This run uses the ASAP7 PDK with modified .lib files. The gates' delay, capacitance and power values were changed, so the results differ from those of the original ASAP7. The other PDK files (.lef, .gds, wire RC) are unchanged.

===== config.mk =====
export PLATFORM = asap7
export DESIGN_NAME = line_buf_reader
export DESIGN_NICKNAME = d
export VERILOG_FILES = /design/src/rtl/line_buf_reader.sv
export SDC_FILE = /design/constraint.sdc
export NUM_CORES = 1
export LEC_CHECK = 0
export BUFFER_PORTS_ARGS = -buffer_cell BUFx2_ASAP7_75t_R
export CORE_ASPECT_RATIO = 1.5
export CORE_MARGIN = 1
export CORE_UTILIZATION = 47
export CORNER = TC
export CTS_BUF_LIST = BUFx8_ASAP7_75t_R BUFx16f_ASAP7_75t_R
export CTS_CLUSTER_DIAMETER = 20
export DETAILED_ROUTE_END_ITERATION = 10
export PLACE_DENSITY = 0.87
export SLEW_MARGIN = 20
export SYNTH_ARGS = -nofsm -noshare
export SYNTH_HDL_FRONTEND = slang
export SYNTH_SLANG_ARGS = --single-unit
export TC_NLDM_LIB_FILES = /design/modified/asap7sc7p5t_AO_RVT_TT_nldm_211120.lib /design/modified/asap7sc7p5t_INVBUF_RVT_TT_nldm_220122.lib /design/modified/asap7sc7p5t_OA_RVT_TT_nldm_211120.lib /design/modified/asap7sc7p5t_SIMPLE_RVT_TT_nldm_211120.lib /design/modified/asap7sc7p5t_SEQ_RVT_TT_nldm_220123.lib

===== constraint.sdc =====
# times in ps, capacitances in fF
create_clock -name rd_clk -period 210 [get_ports rd_clk]
set_clock_uncertainty 10 [all_clocks]
set_input_delay 0 -clock rd_clk [delete_from_list [all_inputs] [get_ports rd_clk]]
set_output_delay 0 -clock rd_clk [all_outputs]
set_load 2 [all_outputs]

===== src/rtl/line_buf_reader.sv =====
// Line-buffer FIFO read controller: one gap-free H_ACTIVE pixel line per request.
// Define LINE_BUF_RD_STAT_EN to build the saturating padded-pixel counter.
module line_buf_reader #(
    parameter int                    DATA_WIDTH = 8,
    parameter int                    H_ACTIVE   = 1024,
    parameter int                    CNT_WIDTH  = 11,
    parameter int                    RD_LATENCY = 1,
    parameter logic [DATA_WIDTH-1:0] PAD_VAL    = '0
) (
    input  logic                  rd_clk,
    input  logic                  rd_rst_n,
    input  logic                  line_req,
    input  logic                  fifo_rd_empty,
    input  logic                  fifo_almost_empty,
    input  logic [DATA_WIDTH-1:0] fifo_rd_data,
    output logic                  fifo_rd_en,
    output logic [DATA_WIDTH-1:0] pix_data,
    output logic                  pix_valid,
    output logic                  pix_last,
    output logic                  line_busy,
    output logic                  line_done,
    output logic                  underrun,
    output logic                  req_drop,
    input  logic                  clr_stat,
    output logic [15:0]           underrun_cnt
);

    typedef enum logic [1:0] {IDLE, PRIME, READ, DRAIN} state_e;

    localparam logic [CNT_WIDTH-1:0] LAST_SLOT = CNT_WIDTH'(H_ACTIVE - 1);

    state_e                 state_q, state_d;
    logic [CNT_WIDTH-1:0]   cnt_q, cnt_d;
    logic                   slot_v, slot_last;

    // Per-stage flags {valid, hit, last}, aligned with FIFO read latency
    logic [2:0]             pipe_q [RD_LATENCY];
    logic                   v_out, hit_out, last_out, pad_out;

    logic [DATA_WIDTH-1:0]  pix_data_q;
    logic                   pix_valid_q, pix_last_q;
    logic                   line_done_q, underrun_q, req_drop_q;

    always_comb begin
        state_d    = state_q;
        cnt_d      = cnt_q;
        fifo_rd_en = 1'b0;
        slot_v     = 1'b0;
        slot_last  = 1'b0;
        unique case (state_q)
            IDLE: begin
                if (line_req) state_d = PRIME;
            end
            PRIME: begin
                if (!fifo_almost_empty) state_d = READ;
            end
            READ: begin
                slot_v     = 1'b1;
                fifo_rd_en = !fifo_rd_empty;
                slot_last  = (cnt_q == LAST_SLOT);
                if (slot_last) begin
                    cnt_d   = '0;
                    state_d = DRAIN;
                end else begin
                    cnt_d = cnt_q + 1'b1;
                end
            end
            DRAIN: begin
                // Leave once the final slot is on the output flops
                if (pix_last_q) state_d = IDLE;
            end
            default: state_d = IDLE;
        endcase
    end

    assign v_out    = pipe_q[RD_LATENCY-1][2];
    assign hit_out  = pipe_q[RD_LATENCY-1][1];
    assign last_out = pipe_q[RD_LATENCY-1][0];
    assign pad_out  = v_out & ~hit_out;

    always_ff @(posedge rd_clk or negedge rd_rst_n) begin
        if (!rd_rst_n) begin
            state_q     <= IDLE;
            cnt_q       <= '0;
            for (int i = 0; i < RD_LATENCY; i++) pipe_q[i] <= '0;
            pix_data_q  <= '0;
            pix_valid_q <= 1'b0;
            pix_last_q  <= 1'b0;
            line_done_q <= 1'b0;
            underrun_q  <= 1'b0;
            req_drop_q  <= 1'b0;
        end else begin
            state_q <= state_d;
            cnt_q   <= cnt_d;
            for (int i = RD_LATENCY - 1; i > 0; i--) pipe_q[i] <= pipe_q[i-1];
            pipe_q[0]   <= {slot_v, fifo_rd_en, slot_last};
            pix_valid_q <= v_out;
            pix_last_q  <= v_out & last_out;
            if (v_out) pix_data_q <= hit_out ? fifo_rd_data : PAD_VAL;
            line_done_q <= pix_last_q;
            req_drop_q  <= line_req && (state_q != IDLE);
            if (clr_stat)     underrun_q <= 1'b0;
            else if (pad_out) underrun_q <= 1'b1;
        end
    end

`ifdef LINE_BUF_RD_STAT_EN
    logic [15:0] ucnt_q;

    always_ff @(posedge rd_clk or negedge rd_rst_n) begin
        if (!rd_rst_n) begin
            ucnt_q <= '0;
        end else if (clr_stat) begin
            ucnt_q <= '0;
        end else if (pad_out && (ucnt_q != 16'hFFFF)) begin
            ucnt_q <= ucnt_q + 16'd1;
        end
    end

    assign underrun_cnt = ucnt_q;
`else
    assign underrun_cnt = '0;
`endif

    assign pix_data  = pix_data_q;
    assign pix_valid = pix_valid_q;
    assign pix_last  = pix_last_q;
    assign line_busy = (state_q != IDLE);
    assign line_done = line_done_q;
    assign underrun  = underrun_q;
    assign req_drop  = req_drop_q;

endmodule


===== asap7_excerpts/config.mk =====
# From asap7/config.mk (excerpt)
# The design's config.mk overrides what is set with ?=.
export DONT_USE_CELLS          = *x1p*_ASAP7* *xp*_ASAP7*
export DONT_USE_CELLS          += SDF* ICG*
export IO_PLACER_H             ?= M4
export IO_PLACER_V             ?= M5
export MIN_ROUTING_LAYER       ?= M2
export MIN_CLK_ROUTING_LAYER   ?= M4
export MAX_ROUTING_LAYER       ?= M7

===== asap7_excerpts/tech.lef =====
# From asap7/lef/asap7_tech_1x_201209.lef (excerpt)
LAYER M1
  TYPE ROUTING ;
  DIRECTION VERTICAL ;
  PITCH 0.036 ;
  WIDTH 0.018 ;
END M1
LAYER M2
  TYPE ROUTING ;
  DIRECTION HORIZONTAL ;
  WIDTH 0.018 ;
  PITCH 0.045 0.036 ;
END M2
LAYER M3
  TYPE ROUTING ;
  DIRECTION VERTICAL ;
  PITCH 0.036 ;
  WIDTH 0.018 ;
END M3
LAYER M4
  TYPE ROUTING ;
  DIRECTION HORIZONTAL ;
  PITCH 0.048 ;
  WIDTH 0.024 ;
END M4
LAYER M5
  TYPE ROUTING ;
  DIRECTION VERTICAL ;
  PITCH 0.048 ;
  WIDTH 0.024 ;
END M5
LAYER M6
  TYPE ROUTING ;
  DIRECTION HORIZONTAL ;
  PITCH 0.064 ;
  WIDTH 0.032 ;
END M6
LAYER M7
  TYPE ROUTING ;
  DIRECTION VERTICAL ;
  PITCH 0.064 ;
  WIDTH 0.032 ;
  TYPE ROUTING ;
  DIRECTION VERTICAL ;
END M7
# From asap7/lef/asap7sc7p5t_28_R_1x_220121a.lef (excerpt)
SITE asap7sc7p5t
  CLASS CORE ;
  SIZE 0.054 BY 0.270 ;
END asap7sc7p5t

===== asap7_excerpts/setRC.tcl =====
# From asap7/setRC.tcl (excerpt)
# Resistance in kohm and capacitance in fF, per um of wire. Final timing uses extracted values instead.
set_layer_rc -layer M2 -resistance 4.62311E-02 -capacitance 1.84542E-01
set_layer_rc -layer M3 -resistance 3.63251E-02 -capacitance 1.53955E-01
set_layer_rc -layer M4 -resistance 2.03083E-02 -capacitance 1.89434E-01
set_layer_rc -layer M5 -resistance 1.93005E-02 -capacitance 1.71593E-01
set_layer_rc -layer M6 -resistance 1.18619E-02 -capacitance 1.76146E-01
set_layer_rc -layer M7 -resistance 1.25311E-02 -capacitance 1.47030E-01
set_wire_rc -signal -resistance 3.23151E-02 -capacitance 1.73323E-01
set_wire_rc -clock -resistance 5.13971E-02 -capacitance 1.44549E-01

===== asap7_excerpts/modified/cells.lib =====
/* modified .lib: these are not the original PDK's values */
/* Excerpt of the modified library that the flow read. It holds, for a selection of cell families,
   the type with the most total area after synthesis (run 1). Some cells of the worst setup path
   after synthesis (run 1) are included. Delay tables are given for some arcs of that path, cut to
   the rows and columns near its slews and loads. Where several tables fit an arc's edges, the
   slowest sets its delay; tables that set no delay on this path are left out. Further tables are
   examples, with their first few index points only. Units and nominal conditions, the same in each
   file, are given once. Other cells, attributes and tables are omitted. */
/* /design/modified/asap7sc7p5t_AO_RVT_TT_nldm_211120.lib (modified) */
library (asap7sc7p5t_AO_RVT_TT_nldm_211120) {
  delay_model : table_lookup;
  capacitive_load_unit (1,ff);
  leakage_power_unit : "1pW";
  time_unit : "1ps";
  voltage_unit : "1V";
  nom_voltage : 0.7;
  lu_table_template (delay_template_7x7_x1) {
    variable_1 : input_net_transition;
    variable_2 : total_output_net_capacitance;
  }
  cell (AO21x1_ASAP7_75t_R) {
    area : 0.08748;
    leakage_power () {
      value : 189.279;
    }
    pin (Y) {
      direction : output;
      function : "(A1 * A2) + (B)";
      timing () {
        related_pin : "A1";
        timing_sense : positive_unate;
        timing_type : combinational;
        cell_rise (delay_template_7x7_x1) {
          index_1 ("5, 10, 20");
          index_2 ("0.72, 1.44");
          values ( \
            "12.1165, 14.4947", \
            "12.9216, 15.2986", \
            "14.4005, 16.78" \
          );
        }
      }
    }
    pin (A1) {
      direction : input;
      capacitance : 0.544905;
    }
    pin (A2) {
      direction : input;
      capacitance : 0.55862;
    }
    pin (B) {
      direction : input;
      capacitance : 0.559322;
    }
  }
}
/* /design/modified/asap7sc7p5t_INVBUF_RVT_TT_nldm_220122.lib (modified) */
library (asap7sc7p5t_INVBUF_RVT_TT_nldm_211120) {
  lu_table_template (delay_template_7x7_x1) {
    variable_1 : input_net_transition;
    variable_2 : total_output_net_capacitance;
  }
  power_lut_template (power_template_7x7_x1) {
    variable_1 : input_transition_time;
    variable_2 : total_output_net_capacitance;
  }
  cell (BUFx2_ASAP7_75t_R) {
    area : 0.0729;
    leakage_power () {
      value : 248.295;
    }
    pin (Y) {
      direction : output;
      function : "A";
      timing () {
        related_pin : "A";
        timing_sense : positive_unate;
        timing_type : combinational;
        cell_rise (delay_template_7x7_x1) {
          index_1 ("5, 10, 20");
          index_2 ("1.44, 2.88, 5.76");
          values ( \
            "11.1404, 13.3216, 17.252", \
            "12.3098, 14.4451, 18.4476", \
            "14.435, 16.5847, 20.4978" \
          );
        }
      }
      internal_power () {
        related_pin : "A";
        rise_power (power_template_7x7_x1) {
          index_1 ("5, 10");
          index_2 ("1.44, 2.88");
          values ( \
            "0.172055, 0.180283", \
            "0.168447, 0.175991" \
          );
        }
      }
    }
    pin (A) {
      direction : input;
      capacitance : 0.518251;
    }
  }
  cell (INVx1_ASAP7_75t_R) {
    area : 0.04374;
    leakage_power () {
      value : 81.8541;
    }
    pin (Y) {
      direction : output;
      function : "!A";
      timing () {
        related_pin : "A";
        timing_sense : negative_unate;
        timing_type : combinational;
        cell_rise (delay_template_7x7_x1) {
          index_1 ("5, 10, 20");
          index_2 ("0.72, 1.44, 2.88");
          values ( \
            "3.72986, 5.31428, 8.41077", \
            "4.69765, 6.27259, 9.34897", \
            "6.26033, 8.24504, 11.4289" \
          );
        }
      }
    }
    pin (A) {
      direction : input;
      capacitance : 0.762511;
    }
  }
}
/* /design/modified/asap7sc7p5t_OA_RVT_TT_nldm_211120.lib (modified) */
library (asap7sc7p5t_OA_RVT_TT_nldm_211120) {
  lu_table_template (delay_template_7x7_x1) {
    variable_1 : input_net_transition;
    variable_2 : total_output_net_capacitance;
  }
  cell (OAI21x1_ASAP7_75t_R) {
    area : 0.11664;
    leakage_power () {
      value : 246.55;
    }
    pin (Y) {
      direction : output;
      function : "(!A1 * !A2) + (!B)";
      timing () {
        related_pin : "A1";
        timing_sense : negative_unate;
        timing_type : combinational;
        cell_rise (delay_template_7x7_x1) {
          index_1 ("5, 10");
          index_2 ("0.72, 1.44, 2.88");
          values ( \
            "8.98849, 11.4678, 16.3884", \
            "10.3083, 12.8125, 17.7641" \
          );
        }
      }
    }
    pin (A1) {
      direction : input;
      capacitance : 1.50174;
    }
    pin (A2) {
      direction : input;
      capacitance : 1.28587;
    }
    pin (B) {
      direction : input;
      capacitance : 1.68843;
    }
  }
}
/* /design/modified/asap7sc7p5t_SIMPLE_RVT_TT_nldm_211120.lib (modified) */
library (asap7sc7p5t_SIMPLE_RVT_TT_nldm_211120) {
  lu_table_template (delay_template_7x7_x1) {
    variable_1 : input_net_transition;
    variable_2 : total_output_net_capacitance;
  }
  power_lut_template (power_template_7x7_x1) {
    variable_1 : input_transition_time;
    variable_2 : total_output_net_capacitance;
  }
  cell (AND3x1_ASAP7_75t_R) {
    area : 0.08748;
    leakage_power () {
      value : 156.178;
    }
    pin (Y) {
      direction : output;
      function : "(A * B * C)";
      timing () {
        related_pin : "A";
        timing_sense : positive_unate;
        timing_type : combinational;
        cell_rise (delay_template_7x7_x1) {
          index_1 ("5, 10");
          index_2 ("0.72, 1.44");
          values ( \
            "19.2748, 22.6033", \
            "20.4151, 23.7853" \
          );
        }
      }
    }
    pin (A) {
      direction : input;
      capacitance : 0.731296;
    }
    pin (B) {
      direction : input;
      capacitance : 0.685739;
    }
    pin (C) {
      direction : input;
      capacitance : 0.68484;
    }
  }
  cell (NAND2x1_ASAP7_75t_R) {
    area : 0.08748;
    leakage_power () {
      value : 176.085;
    }
    pin (Y) {
      direction : output;
      function : "(!A) + (!B)";
      timing () {
        related_pin : "A";
        timing_sense : negative_unate;
        timing_type : combinational;
        cell_rise (delay_template_7x7_x1) {
          index_1 ("5, 10, 20");
          index_2 ("0.72, 1.44, 2.88");
          values ( \
            "6.64134, 8.53843, 12.2386", \
            "7.7392, 9.69856, 13.3864", \
            "10.0804, 12.0029, 15.7364" \
          );
        }
      }
    }
    pin (A) {
      direction : input;
      capacitance : 1.0793;
    }
    pin (B) {
      direction : input;
      capacitance : 1.07946;
    }
  }
  cell (NOR2x1_ASAP7_75t_R) {
    area : 0.08748;
    leakage_power () {
      value : 114.888;
    }
    pin (Y) {
      direction : output;
      function : "(!A * !B)";
      timing () {
        related_pin : "A";
        timing_sense : negative_unate;
        timing_type : combinational;
        cell_rise (delay_template_7x7_x1) {
          index_1 ("5, 10, 20");
          index_2 ("0.72, 1.44");
          values ( \
            "4.93795, 6.43068", \
            "5.73794, 7.24246", \
            "7.00809, 8.68223" \
          );
        }
      }
    }
    pin (A) {
      direction : input;
      capacitance : 1.12152;
    }
    pin (B) {
      direction : input;
      capacitance : 1.13924;
    }
  }
  cell (OR3x1_ASAP7_75t_R) {
    area : 0.08748;
    leakage_power () {
      value : 280.554;
    }
    pin (Y) {
      direction : output;
      function : "(A) + (B) + (C)";
      timing () {
        related_pin : "B";
        timing_sense : positive_unate;
        timing_type : combinational;
        cell_fall (delay_template_7x7_x1) {
          index_1 ("20, 40");
          index_2 ("0.72, 1.44, 2.88");
          values ( \
            "26.9405, 30.0613, 35.2242", \
            "30.8384, 33.9972, 39.2025" \
          );
        }
      }
    }
    pin (A) {
      direction : input;
      capacitance : 0.839943;
    }
    pin (B) {
      direction : input;
      capacitance : 0.785348;
    }
    pin (C) {
      direction : input;
      capacitance : 0.785754;
    }
  }
  cell (OR4x2_ASAP7_75t_R) {
    area : 0.11664;
    pin (Y) {
      direction : output;
      function : "(A) + (B) + (C) + (D)";
      timing () {
        related_pin : "D";
        timing_sense : positive_unate;
        timing_type : combinational;
        cell_fall (delay_template_7x7_x1) {
          index_1 ("5, 10, 20");
          index_2 ("2.88, 5.76");
          values ( \
            "43.6219, 50.0632", \
            "44.5453, 50.9917", \
            "46.152, 52.6107" \
          );
        }
      }
    }
    pin (A) {
      direction : input;
      capacitance : 0.843838;
    }
    pin (B) {
      direction : input;
      capacitance : 0.783239;
    }
    pin (C) {
      direction : input;
      capacitance : 0.77862;
    }
    pin (D) {
      direction : input;
      capacitance : 0.803348;
    }
  }
  cell (OR5x1_ASAP7_75t_R) {
    area : 0.11664;
    pin (Y) {
      direction : output;
      function : "(A) + (B) + (C) + (D) + (E)";
      timing () {
        related_pin : "E";
        timing_sense : positive_unate;
        timing_type : combinational;
        cell_fall (delay_template_7x7_x1) {
          index_1 ("10, 20, 40");
          index_2 ("1.44, 2.88, 5.76");
          values ( \
            "44.4144, 50.7531, 61.0723", \
            "46.0586, 52.3921, 62.7097", \
            "48.8811, 55.2057, 65.522" \
          );
        }
      }
    }
    pin (A) {
      direction : input;
      capacitance : 0.733659;
    }
    pin (B) {
      direction : input;
      capacitance : 0.666927;
    }
    pin (C) {
      direction : input;
      capacitance : 0.664569;
    }
    pin (D) {
      direction : input;
      capacitance : 0.665463;
    }
    pin (E) {
      direction : input;
      capacitance : 0.71844;
    }
  }
  cell (TIEHIx1_ASAP7_75t_R) {
    area : 0.04374;
    leakage_power () {
      value : 1.69229;
    }
    pin (H) {
      direction : output;
      function : "1";
    }
  }
  cell (XOR2x2_ASAP7_75t_R) {
    area : 0.16038;
    leakage_power () {
      value : 349.371;
    }
    pin (Y) {
      direction : output;
      function : "(A * !B) + (!A * B)";
      timing () {
        related_pin : "B";
        timing_sense : negative_unate;
        timing_type : combinational;
        when : "A";
        cell_rise (delay_template_7x7_x1) {
          index_1 ("20, 40");
          index_2 ("1.44, 2.88");
          values ( \
            "27.9272, 30.7318", \
            "32.2756, 35.129" \
          );
        }
      }
      internal_power () {
        related_pin : "B";
        when : "!A";
        rise_power (power_template_7x7_x1) {
          index_1 ("5, 10");
          index_2 ("1.44, 2.88");
          values ( \
            "0.213904, 0.220593", \
            "0.210876, 0.217935" \
          );
        }
      }
    }
    pin (A) {
      direction : input;
      capacitance : 0.884004;
    }
    pin (B) {
      direction : input;
      capacitance : 0.93315;
    }
  }
}
/* /design/modified/asap7sc7p5t_SEQ_RVT_TT_nldm_220123.lib (modified) */
library (asap7sc7p5t_SEQ_RVT_TT_nldm_220123) {
  lu_table_template (delay_template_7x7) {
    variable_1 : input_net_transition;
    variable_2 : total_output_net_capacitance;
  }
  power_lut_template (passive_power_template_7x1) {
    variable_1 : input_transition_time;
  }
  cell (DFFASRHQNx1_ASAP7_75t_R) {
    area : 0.37908;
    leakage_power () {
      value : 519.399;
    }
    pin (QN) {
      direction : output;
      function : "IQN";
      timing () {
        related_pin : "CLK";
        timing_sense : non_unate;
        timing_type : rising_edge;
        cell_fall (delay_template_7x7) {
          index_1 ("5, 10");
          index_2 ("2.88, 5.76");
          values ( \
            "54.445, 65.3227", \
            "55.8458, 66.7233" \
          );
        }
      }
    }
    pin (CLK) {
      direction : input;
      capacitance : 0.536963;
      internal_power () {
        when : "(!D * !RESETN * !SETN * !QN)";
        rise_power (passive_power_template_7x1) {
          index_1 ("5, 10, 20");
          values ( \
            "0.267014, 0.264108, 0.259228" \
          );
        }
      }
    }
    pin (D) {
      direction : input;
      capacitance : 0.651548;
    }
    pin (RESETN) {
      direction : input;
      capacitance : 0.858156;
    }
    pin (SETN) {
      direction : input;
      capacitance : 1.25216;
    }
    ff (IQN,IQNN) {
      clear : "!SETN";
      clocked_on : "CLK";
      next_state : "!D";
      preset : "!RESETN";
    }
  }
}

(results with the modified .lib)
**The excerpt's cells in the synthesized netlist (run 1)**

Cells by type:

| cell type | count | area (µm²) |
|---|---|---|
| DFFASRHQNx1 | 29 | 10.993 |
| BUFx2 | 21 | 1.531 |
| XOR2x2 | 7 | 1.123 |
| INVx1 | 21 | 0.919 |
| AND3x1 | 10 | 0.875 |
| AO21x1 | 9 | 0.787 |
| OR3x1 | 5 | 0.437 |
| OAI21x1 | 3 | 0.350 |
| OR4x2 | 2 | 0.233 |
| NAND2x1 | 2 | 0.175 |
| NOR2x1 | 2 | 0.175 |
| OR5x1 | 1 | 0.117 |
| TIEHIx1 | 1 | 0.044 |
| types not in the excerpt (7) | 14 | 1.356 |
| all cells | 127 | 19.114 |

**Slew, load and delay along the worst setup path after synthesis (run 1)**

OpenSTA, ideal clock, no wires.

- Path type: register to register
- Launch clock arrival: 0.0 ps

Arcs:

| cell type | pins | transitions | input slew (ps) | load capacitance (fF) | arc delay (ps) |
|---|---|---|---|---|---|
| DFFASRHQNx1 | CLK -> QN | rise -> fall | 0.0 | 3.99 | 57.2 |
| OR3x1 | B -> Y | fall -> fall | 36.6 | 0.80 | 30.5 |
| OR4x2 | D -> Y | fall -> fall | 11.3 | 5.30 | 50.2 |
| OR5x1 | E -> Y | fall -> fall | 27.0 | 1.72 | 48.3 |
| XOR2x2 | B -> Y | fall -> rise | 20.5 | 0.65 | 26.5 |

- Arrival time: 212.7 ps
- Required time: 185.0 ps
- Setup slack: -27.7 ps

(results with the modified .lib)
==> run summary, run 1 <==
The count of buffers added on input and output ports is 28. The most frequent standard cell in the layout excluding fill and tap cells was BUFx2_ASAP7_75t_R. Gates resized during post-CTS repair numbered 0. For this run, the top clock speed supported by timing is 4.587 GHz. For this block, the via count after detailed routing is 1411.

In the final layout, the share of cells above drive strength 1 is 42.98%. The detailed-router iteration count before antenna repair was 2. After detailed routing, the number of remaining DRC violations is 0. The die is 7.206 um wide. The largest fanout of any net on the critical path is 5, and the number of global-route vias before repair is 1437. The run finished, with violations left. The M2 layer wirelength in the final routing was 104 um. CTS saw 29 sinks. The run gives 39 um as the amount of wire on M4 after detailed routing. The startpoint identified for the worst register-to-register timing path is cnt_q[2].

Clock period minus final worst setup slack: 218.0 ps. The critical path starts at cnt_q[2]. The checks that failed: setup timing.

The flip-flop and latch count after synthesis is 29, and the areal power density over the cells is 23760 mW/mm^2. Worst-case clock buffer depth: 2. Detailed placement ended at an HPWL of 246.1 um. The gate family responsible for the most delay along the worst path was simple AND/OR/NAND/NOR gates. Across the VDD grid, the largest voltage drop is 9.597 mV. Placeable core region: 38.78 um^2. The type of element capturing the critical path was a flip-flop. After layout, the worst path uses 103.8% of the clock period. 45 I/O pins were placed.

The critical path contains buffers and inverters numbering 0 combined. TritonCTS created 5 clock buffers. Count of cell types in the netlist: 20. STA puts the critical path data arrival time at 224 ps.

The path class of the tightest hold or removal check is in2async. The layout net count is 241, and the total chip power is 0.6530 mW. The remaining number of nets flagged by the antenna check after routing came out at 0. Area added between synthesis and finish: 43.79%. The analysis attributes to cell leakage a power of 33.21 nW.

The maximum cell stage delay along the critical path is 51 ps. The number of vias per cell after detailed routing was 4.968; the switching part of the total was 35.12%. The max-slew violation total from the final report was 0.

Setup repair after global routing could not meet its margin everywhere. Combinational logic is responsible for 42.2% of the overall power. In the layout the commonest cells are BUFx2_ASAP7_75t_R, DFFASRHQNx1_ASAP7_75t_R, TIEHIx1_ASAP7_75t_R. The height of the die is 9.809 um, and the routed wire length is 364 um.

For the number of standard cells after synthesis, the log shows 127. The power share of the clock group came out at 22.7%. The first global-routing pass estimated 606 um of wire.

The tools report the design area as 27.48 um^2. Worst-case setup margin in the final layout: -8.027 ps. The clock edge transition at the registers on the reported setup and hold paths was 9 ps. Entering global routing, the biggest net connects 30 pins.

In this run the power spent charging and discharging nets is 0.2293 mW. The placed cell area is 23.93 um^2, and the starting density of the core is 49.28%. The logs give 216 ps for the required time reported for the critical path endpoint and 179 for the filler cell count. The logs give 1 for the number of warnings issued by yosys and 0 for the total of max-cap violations. The die covers 70.68 um^2. The run gives 2 as the total setup violations reported at the end of the flow.

The number of failing hold endpoints at the final stage came out at 0. At the later pin of the worst-skew pair, clock insertion delay measures 30 ps. Summing every instance area after synthesis gives 19.11 um^2. The sequential group share of total power was 35.1%; the wire length on M3 was 195 um. The H-tree generated during clock tree synthesis spans 2 levels. The average cell area after synthesis came out at 0.1505 um^2.

The worst-path cell with the longest stage delay is DFFASRHQNx1_ASAP7_75t_R. The critical path goes through OR3x1, OR4x2, OR5x1, XOR2x2. Row generation in the floorplan step produced 28 rows. In this run the tightest slew margin relative to its limit is 70.05%. The number of antenna diodes in the final layout is 0. Across every metal layer, demand over resource in global routing totals 6.740%. The sequential-to-total area share from yosys stat was 57.51%. The type of the worst setup path is reg2reg. The sum of overflow across all layers after global routing came out at 0.

At the pin with the least slew margin, the transition time is 95.85 ps. The global placement routability congestion came out at 0.4872. Cell chosen for the clock root: BUFx8_ASAP7_75t_R. TritonCTS built the clock tree. The violation count after the first detailed-route iteration is 26, and the average detailed-routed wire length per instance is 1.282 um. The internal power contribution is 0.4236 mW. STA classifies the critical path startpoint as a flip-flop.
## synthesized netlist by cell type
cell | n | area [um^2]
OA21x2_ASAP7_75t_R | 3 | 0.3062
AND2x2_ASAP7_75t_R | 4 | 0.3499
NOR2x1_ASAP7_75t_R | 2 | 0.1750
INVx1_ASAP7_75t_R | 21 | 0.9185
BUFx2_ASAP7_75t_R | 21 | 1.531
OR5x1_ASAP7_75t_R | 1 | 0.1166
OR4x1_ASAP7_75t_R | 2 | 0.2041
OAI21x1_ASAP7_75t_R | 3 | 0.3499
TIEHIx1_ASAP7_75t_R | 1 | 0.04374
XOR2x2_ASAP7_75t_R | 7 | 1.123
TIELOx1_ASAP7_75t_R | 1 | 0.04374
AO21x1_ASAP7_75t_R | 9 | 0.7873
XNOR2x2_ASAP7_75t_R | 1 | 0.1604
OR3x1_ASAP7_75t_R | 5 | 0.4374
OR4x2_ASAP7_75t_R | 2 | 0.2333
NAND2x1_ASAP7_75t_R | 2 | 0.1750
OA211x2_ASAP7_75t_R | 1 | 0.1166
OR2x2_ASAP7_75t_R | 2 | 0.1750
AND3x1_ASAP7_75t_R | 10 | 0.8748
DFFASRHQNx1_ASAP7_75t_R | 29 | 10.99
## path summary, 6_finish.rpt
path	end	slack, ps	cells past startpoint
setup / recovery	cnt_q[9]	-8	4
hold / removal	pix_data[3]	0.7	4
setup reg to reg	cnt_q[9]	-8	4
hold reg to reg	pix_last	29	1
max in group asynchronous	cnt_q[5]	165	4
min in group rd_clk	underrun	3	6
## area by class of cell
cell class	count	area, um^2	share of cell area (%)
tap	56	1.633	5.942
sequential	29	10.99	40.00
multi-input combinational	54	5.584	20.32
timing repair buffer	71	5.351	19.47
clock buffer	5	0.8748	3.183
tie	45	1.968	7.162
inverter	21	0.9185	3.342
clock inverter	3	0.1604	0.5836
## power groups by stage
stage,combinational (mW),sequential (mW),clock [mW]
2_1_floorplan,0.184,0.227,0
3_3_place_gp,0.246,0.229,0
3_5_place_dp,0.248,0.231,0
4_1_cts,0.270,0.229,0.150
5_1_grt,0.289,0.232,0.155
6_report,0.275,0.229,0.149
## cells by family after synthesis
group	count (synthesis)	share of synthesized area, %
other	2	0.4577
and+or+nand+nor	30	14.34
xor gates and xnor gates	8	6.712
buffers and inverters	42	12.81
DFF	29	57.51
AOI/OAI and AO/OA	16	8.162
## timing repair
item | in CTS | in global routing
setup endpoints to repair | 2 | 3
hold endpoints to repair | 42 | 0
setup buffers | 2 | 1
pin swaps | 0 | 3
hold buffers | 31 | 0
## worst reg2reg max path: cells and delay by family, from the launching register on
kind | cells | stage delay (ps)
XOR/XNOR | 1 | 27
AND/OR/NAND/NOR | 3 | 117
flip-flops | 1 | 51
## state kept, by name, indices dropped and copies added (netlist names)
| signal | cells |
|---|---|
| line_done | 1 |
| req_drop | 1 |
| cnt_q | 11 |
| pix_valid | 1 |
| underrun | 1 |
| pix_data | 8 |
| pix_last | 1 |
| state_q | 2 |
| pipe_q | 3 |
## stage by stage
| step | util [%] | TNS (ps) | cells | setup slack [ps] | hold WS (ps) |
|---|---|---|---|---|---|
| detailed placement | 61.69 | -8.597 | 242 | -6.207 | -4.301 |
| global placement | 61.69 | -2.172 | 242 | -2.172 | -4.355 |
| floorplan | - | -58.78 | 170 | -18.88 | -27.14 |
| CTS | 70.64 | -10.54 | 283 | -7.103 | 2.226 |
| global route | 70.86 | -18.95 | 284 | -10.62 | 3.767 |
| finish | 70.86 | -14.22 | 284 | -8.027 | 0.7104 |
## routing by layer
layer  vias to the layer above  track usage [%]  part of all wire, %
M1                         534                -                    -
M2                         760            11.37                   29
M3                          86            14.57                   54
M4                          31            3.082                   11
M5                           0            3.749                  6.9
M6                           0                0                    0
M7                           -                0                    0
Note: power is estimated with default switching activity, not from simulation.
==> inputs of run 2 (changes only) <==
--- a/config.mk
+++ b/config.mk
@@ -8,12 +8,12 @@
 export BUFFER_PORTS_ARGS = -buffer_cell BUFx2_ASAP7_75t_R
 export CORE_ASPECT_RATIO = 1.5
 export CORE_MARGIN = 1
-export CORE_UTILIZATION = 47
+export CORE_UTILIZATION = 52
 export CORNER = TC
 export CTS_BUF_LIST = BUFx8_ASAP7_75t_R BUFx16f_ASAP7_75t_R
 export CTS_CLUSTER_DIAMETER = 20
 export DETAILED_ROUTE_END_ITERATION = 10
-export PLACE_DENSITY = 0.87
+export PLACE_DENSITY = 0.91
 export SLEW_MARGIN = 20
 export SYNTH_ARGS = -nofsm -noshare
 export SYNTH_HDL_FRONTEND = slang
==> constraint.sdc (replaced) <==
# times in ps, capacitances in fF
create_clock -name rd_clk -period 250 [get_ports rd_clk]
set_clock_uncertainty 10 [all_clocks]
set_input_delay 0 -clock rd_clk [delete_from_list [all_inputs] [get_ports rd_clk]]
set_output_delay 0 -clock rd_clk [all_outputs]
set_load 1 [all_outputs]
(results with the modified .lib)
==> run summary, run 2 (same netlist as run 1, synthesis figures left out) <==
The run finished with clean final reports. The logs give 1408 (-0.21%) for the total vias in the final route and 114 um (+9.6%) for the M2 layer wirelength in the final routing. The largest fanout of any net on the critical path was 6 (+1). The logs give 2 (unchanged) for the worst-case clock buffer depth and 0.4975 (+2.1%) for the global placement routability congestion. The number of global-route vias before repair was 1362 (-5.2%). For the number of failing hold endpoints at the final stage, the log shows 0 (unchanged). The type of element capturing the critical path is a flip-flop. STA classifies the critical path startpoint as a flip-flop. Register with the most flip-flops: cnt_q. The logs give 6.354 mV (-34%) for the worst-case vdd ir drop and 0 (unchanged) for the max-slew violation total from the final report. The areal power density over the cells was 19430 mW/mm^2 (-18%); the setup TNS after final layout was 0 ps (+14.22 ps).

Compared with the post-synthesis result, the final layout area differs by 40.51%. The share of final-layout standard cells stronger than drive strength 1 was 41.63% (-1.4 points); the detailed-router iteration count before antenna repair was 2 (unchanged). The total I/O pin count came out at 45 (unchanged).

The horizontal die dimension works out to 6.950 um (-3.6%). TritonCTS built the clock tree. Total of hold buffers inserted after clock tree synthesis: 31 (unchanged). For the leakage power figure, the log shows 31.81 nW (-4.2%). The clock edge transition at the registers on the reported setup and hold paths is 10 ps (about the same), and the final critical-path share of the clock period is 94.22% (-9.6 points). The all-layer global routing usage came out at 7.450% (+0.71 points).

The half-perimeter wire length after placement is 253.1 um (+2.8%), and the clock period minus final worst setup slack is 235.5 ps (+17.52 ps). The run gives 234 (-2.9%) as the layout net count. In the layout the commonest cells are BUFx2_ASAP7_75t_R, DFFASRHQNx1_ASAP7_75t_R, TIEHIx1_ASAP7_75t_R. Residual DRC count: 0 (unchanged). The number of vias per cell after detailed routing works out to 5.120 (+3.1%).

The run gives 2 (unchanged) as the H-tree depth. The total chip power was 0.5219 mW (-20%); the floorplan row count was 27 (-3.6%). By startpoint and endpoint, the worst setup path is classified as reg2reg.

The path depth of the worst reg2reg path was 4 (unchanged). The run gives 0 (unchanged) as the count of instances resized after the clock tree is built. Wire length of the first global-routing pass: 608 um (+0.33%). The type of the worst min-delay path was in2reg. The number of logic stages on the critical path including buffering is 4 (unchanged). The area enclosed by the die boundary was 65.50 um^2 (-7.3%). Setup repair after global routing left no endpoint under its margin. Placeable core region: 35.82 um^2 (-7.6%). The remaining number of nets flagged by the antenna check after routing was 0 (unchanged); the total CTS buffers was 5 (unchanged). Largest net degree at the start of global routing: 30 (unchanged). The number of I/O port buffers is 28 (unchanged), and the total of max-cap violations is 0 (unchanged). The tools report the routed wire length as 378 um (+3.8%).

Walking the worst path, the cells encountered are OR2x2, OR4x2, OR5x1, XOR2x2. The maximum clock rate is 4.245 GHz (-7.4%). CTS placed an instance of BUFx8_ASAP7_75t_R at the clock tree root. The filler cell count was 158 (-12%); the maximum cell stage delay along the critical path was 55 ps (+4 ps).

The wire length on M3 was 204 um (+4.6%); the slew of the pin with the lowest slew margin was 90.26 ps (-5.591 ps). The required time reported for the critical path endpoint came out at 256 ps (+40 ps). The run gives 0 (unchanged) as the sum of overflow across all layers after global routing. The gate family responsible for the most delay along the worst path was simple AND/OR/NAND/NOR gates. The endpoint arrival time on the critical path is 242 ps (+18 ps), and the buffers plus inverters on the worst setup path is 0 (unchanged). The amount of wire on M4 after detailed routing is 32 um (-18%), and the starting density of the core is 53.36% (+4.1 points). For this design, the slowest cell found on the critical path is DFFASRHQNx1_ASAP7_75t_R. The run gives 71.79% (+1.7 points) as the worst relative slew slack.

The number of cells on the worst hold path was 6. The violation count after the first detailed-route iteration was 67 (+160%). The library cell used most frequently in the layout, excluding fill and tap cells, is BUFx2_ASAP7_75t_R. The logs give 29 (unchanged) for the number of sinks driven by the clock tree and 30 ps (about the same) for the source-to-sink clock delay at the later pin of the worst-skew pair. Flip-flop count of the largest register after layout: 11 (unchanged). The average detailed-routed wire length per instance was 1.375 um (+7.2%). The utilization of the core after routing is 74.97% (+4.1 points), and the height of the die is 9.425 um (-3.9%).

The tools report the number of antenna diodes as 0 (unchanged). The setup fix buffers added after clock tree synthesis is 0 (-2). The total setup violations reported at the end of the flow is 0 (-2).
==> run 2: cell types whose count changed in the layout (fill, tap and decap cells not counted) <==
cell | previous run | this run
BUFx3_ASAP7_75t_R | 12 | 5
INVx1_ASAP7_75t_R | 22 | 21
INVx4_ASAP7_75t_R | 0 | 1
==> run 2: report_power, final <==
| part | leakage [nW] | internal (mW) | switching [mW] |
|---|---|---|---|
| combinational | 21.1 | 0.101 | 0.0993 |
| clock | 2.50 | 0.0709 | 0.0577 |
| sequential | 8.20 | 0.168 | 0.0258 |
| total | 31.8 | 0.339 | 0.183 |
==> run 2: stage by stage <==
stage	instance area (um^2)	hold slack, ps	setup WS (ps)	instances
2_1_floorplan	21.00	-27.14	12.32	170
3_3_place_gp	23.52	-4.415	21.89	236
3_5_place_dp	23.52	-3.995	17.98	236
4_1_cts	26.86	2.527	16.77	275
5_1_grt	26.86	3.699	11.23	275
6_report	26.86	2.599	14.46	275
==> run 2: tightest hold or removal path, cell delays in order <==
cell and delay (ps):
BUFx2_ASAP7_75t_R 8, BUFx2_ASAP7_75t_R 10, BUFx2_ASAP7_75t_R 10, BUFx2_ASAP7_75t_R 10
NOR2x1_ASAP7_75t_R 4, BUFx2_ASAP7_75t_R 11
==> run 2: layout make-up <==
type	count	area, um^2	area share [%]
Tie cell	45	1.968	7.329
Sequential cell	29	10.99	40.93
Timing Repair Buffer	64	4.739	17.64
Tap cell	54	1.575	5.863
Clock inverter	3	0.2041	0.7600
Inverter	21	0.9185	3.420
Clock buffer	5	0.8748	3.257
Multi-Input combinational cell	54	5.584	20.79
==> run 2: final timing paths <==
| path | endpoint | start | slack, ps |
|---|---|---|---|
| min in group asynchronous | pix_data[6] | rd_rst_n | 3 |
| setup reg to reg | cnt_q[9] | cnt_q[0] | 14 |
| max in group asynchronous | req_drop | rd_rst_n | 207 |
| hold / removal | underrun | clr_stat | 3 |
| setup / recovery | cnt_q[9] | cnt_q[0] | 14 |
| hold reg to reg | pix_last | pipe_q[0] | 28 |
==> run 2: metal layers <==
metal  vias to the layer above  global-route usage [%]  part of all wire, %
M1                         520                       -                    -
M2                         745                   12.81                   30
M3                         113                   16.44                   54
M4                          30                   2.453                  8.5
M5                           0                   4.537                  7.1
M6                           0                       0                    0
M7                           -                       0                    0
==> inputs of run 3 (changes only) <==
--- a/config.mk
+++ b/config.mk
@@ -8,12 +8,13 @@
 export BUFFER_PORTS_ARGS = -buffer_cell BUFx2_ASAP7_75t_R
 export CORE_ASPECT_RATIO = 1.5
 export CORE_MARGIN = 1
-export CORE_UTILIZATION = 52
+export CORE_UTILIZATION = 55
 export CORNER = TC
 export CTS_BUF_LIST = BUFx8_ASAP7_75t_R BUFx16f_ASAP7_75t_R
 export CTS_CLUSTER_DIAMETER = 20
 export DETAILED_ROUTE_END_ITERATION = 10
-export PLACE_DENSITY = 0.91
+export GPL_TIMING_DRIVEN = 0
+export PLACE_DENSITY = 0.95
 export SLEW_MARGIN = 20
 export SYNTH_ARGS = -nofsm -noshare
 export SYNTH_HDL_FRONTEND = slang
==> constraint.sdc (replaced) <==
# times in ps, capacitances in fF
create_clock -name rd_clk -period 305 [get_ports rd_clk]
set_clock_uncertainty 10 [all_clocks]
set_input_delay 0 -clock rd_clk [delete_from_list [all_inputs] [get_ports rd_clk]]
set_output_delay 0 -clock rd_clk [all_outputs]
set_load 1 [all_outputs]
(results with the modified .lib)
==> run summary, run 3 (same netlist as run 1, synthesis figures left out) <==
The run finished with clean final reports. The worst hold-check slack came out at 0.5511 ps (-2.048 ps). The critical path goes through OR3x1, OR4x2, OR5x1, XOR2x2. The largest net degree at the start of global routing was 30 (unchanged); the required time reported for the critical path endpoint was 310 ps (+54 ps). The run gives 28.10 um^2 (+4.6%) as the design area. The tools report the number of sinks driven by the clock tree as 29 (unchanged). In this run the worst hold path is classified as in2async.

The clock edge transition at the registers on the reported setup and hold paths works out to 9 ps (about the same). Number of failing hold endpoints at the final stage: 0 (unchanged). The logs give 36.17 nW (+14%) for the leakage power figure and 0 (unchanged) for the residual DRC count. The switching part of the total is 33.28% (-1.7 points), and the setup fix buffers added after clock tree synthesis is 0 (unchanged). For the worst-case setup margin in the final layout, the log shows 58.64 ps (+44.18 ps).

The clock period minus final worst setup slack was 246.4 ps (+10.82 ps); the maximum cell stage delay along the critical path was 61 ps (+6 ps). The horizontal die dimension was 6.813 um (-2.0%); the final critical-path share of the clock period was 80.77% (-13 points). Leaving out fill and tap cells, the most frequent cell in the layout is BUFx2_ASAP7_75t_R. The layout net count was 250 (+6.8%); the total CTS buffers was 5 (unchanged). Worst-case clock buffer depth: 2 (unchanged). For the total instance count after detailed placement, the log shows 250 (+5.9%).

The most critical setup path has its startpoint at cnt_q[2]. The number of antenna diodes is 0 (unchanged). The setup TNS after final layout is 0 ps (unchanged).

Flip-flop count of the largest register after layout: 11 (unchanged). Areal power density over the cells: 15750 mW/mm^2 (-19%). The tools report the half-perimeter wire length after placement as 254.7 um (+0.63%). The average detailed-routed wire length per instance is 1.367 um (-0.56%).

The type of the worst setup path was reg2reg. Slew of the pin with the lowest slew margin: 95.56 ps (+5.301 ps). Power share of the clock group: 27.2% (+2.6 points).

Pre-CTS worst setup slack: 59.66 ps (+41.68 ps). Share of final-layout standard cells stronger than drive strength 1: 45.57% (+3.9 points). The tools report the endpoint arrival time on the critical path as 251 ps (+10 ps). The tools report the floorplan row count as 26 (-3.7%).

Setup repair after global routing left no endpoint under its margin. The type of element capturing the critical path is a flip-flop. The detailed-router iteration count before antenna repair was 2 (unchanged). The tools report the combinational cell fraction of total power as 37.1% (-1.2 points).

STA classifies the critical path startpoint as a flip-flop. The tools report the capturing element of the worst setup path as cnt_q[9]. The height of the die was 9.220 um (-2.2%). The placed cell area was 24.55 um^2 (+4.4%); the sequential group share of total power was 35.7% (-1.4 points).

The global placement routability congestion was 0.4849 (-2.5%); the reg2reg setup slack was 59 ps (+44 ps). TritonCTS built the clock tree. The maximum clock rate is 4.059 GHz (-4.4%).

The worst-path cell with the longest stage delay is DFFASRHQNx1_ASAP7_75t_R. The total vias in the final route was 1425 (+1.2%); the sum of overflow across all layers after global routing was 0 (unchanged). The root buffer cell chosen for the clock tree is BUFx8_ASAP7_75t_R.

The run gives 0 (unchanged) as the max-slew violation total from the final report. Leaving out fill and tap cells, the most frequent cells in the layout are BUFx2_ASAP7_75t_R, DFFASRHQNx1_ASAP7_75t_R, TIEHIx1_ASAP7_75t_R. For the final non-filler cell total, the log shows 289 (+5.1%). The worst-case vdd ir drop is 7.049 mV (+11%). The endpoint identified for the worst register-to-register timing path is cnt_q[9]. The total of hold buffers inserted after clock tree synthesis is 31 (unchanged), and the H-tree depth is 2 (unchanged). Routed wire length: 395 um (+4.5%).

The power dissipated by switching net loads is 0.1472 mW (-19%). The path depth of the worst reg2reg path is 4 (unchanged), and the total setup violations reported at the end of the flow is 0 (unchanged). The worst register-to-register path begins at cnt_q[2]. For the worst relative slew slack, the log shows 70.14% (-1.7 points). The logs give 57.30% (+3.9 points) for the starting density of the core and 45 (unchanged) for the total I/O pin count. The placeable core region is 33.36 um^2 (-6.9%). The remaining number of nets flagged by the antenna check after routing is 0 (unchanged), and the violation count after the first detailed-route iteration is 25 (-63%).

The register with the most flip-flops is cnt_q. The area added between synthesis and finish works out to 46.99%. The wire length of the first global-routing pass is 641 um (+5.4%). The largest fanout of any net on the critical path is 6 (unchanged), and the number of global-route vias before repair is 1429 (+4.9%). The logs give 0 (unchanged) for the total of max-cap violations and 0 (unchanged) for the count of instances resized after the clock tree is built. The number of vias per cell after detailed routing was 4.931 (-3.7%); the area enclosed by the die boundary was 62.82 um^2 (-4.1%). The number of I/O port buffers was 28 (unchanged). All-layer global routing usage: 8.337% (+0.89 points).

The internal power contribution is 0.2951 mW (-13%). For the source-to-sink clock delay at the later pin of the worst-skew pair, the log shows 29 ps (about the same).
-- run 3: worst min-delay path by stage --
stage | from | end | slack (ps) | cells after the start
6_report | rd_rst_n | pix_data[3] | 0.6 | 4
5_1_grt | rd_rst_n | pix_data[3] | 4 | 4
4_1_cts | clr_stat | underrun | 4 | 6
3_5_place_dp | clr_stat | underrun | -4 | 2
3_3_place_gp | clr_stat | underrun | -4 | 2
2_1_floorplan | rd_rst_n | cnt_q[0] | -27 | 0
-- run 3: critical path: cells and delay by family (launching register included) --
| kind | cells | cell delay [ps] |
|---|---|---|
| DFF | 1 | 61 |
| and+or+nand+nor | 3 | 133 |
| xor gates and xnor gates | 1 | 27 |
-- run 3: cell type report --
class	count	area (um^2)
Sequential cell	29	10.99
Multi-Input combinational cell	54	5.584
Fill cell	134	5.263
Timing Repair Buffer	59	4.301
Tie cell	45	1.968
Buffer	21	1.531
Tap cell	52	1.516
Clock buffer	7	1.225
Inverter	21	0.9185
Clock inverter	1	0.05832
-- run 3: layer usage --
| metal | share of wire [%] | track usage, % | wire length, um |
|---|---|---|---|
| M5 | 4.6 | 2.995 | 18 |
| M6 | 0 | 0 | 0 |
| M7 | 0 | 0 | 0 |
| M4 | 12 | 2.687 | 46 |
| M3 | 58 | 19.75 | 231 |
| M2 | 25 | 14.29 | 98 |
-- run 3: power groups by stage --
stage	combinational, mW	sequential (mW)	clock (mW)
after CTS	0.161	0.158	0.121
final	0.164	0.158	0.120
after global placement	0.149	0.158	0
after global routing	0.172	0.160	0.125
after detailed placement	0.151	0.159	0
after floorplan	0.119	0.157	0
-- run 3: metrics by stage --
stage | power [mW] | utilization [%]
after floorplan | 0.2751 | -
after global placement | 0.3068 | 73.60
after detailed placement | 0.3100 | 73.60
after CTS | 0.4392 | 84.22
after global routing | 0.4568 | 84.22
final | 0.4424 | 84.22
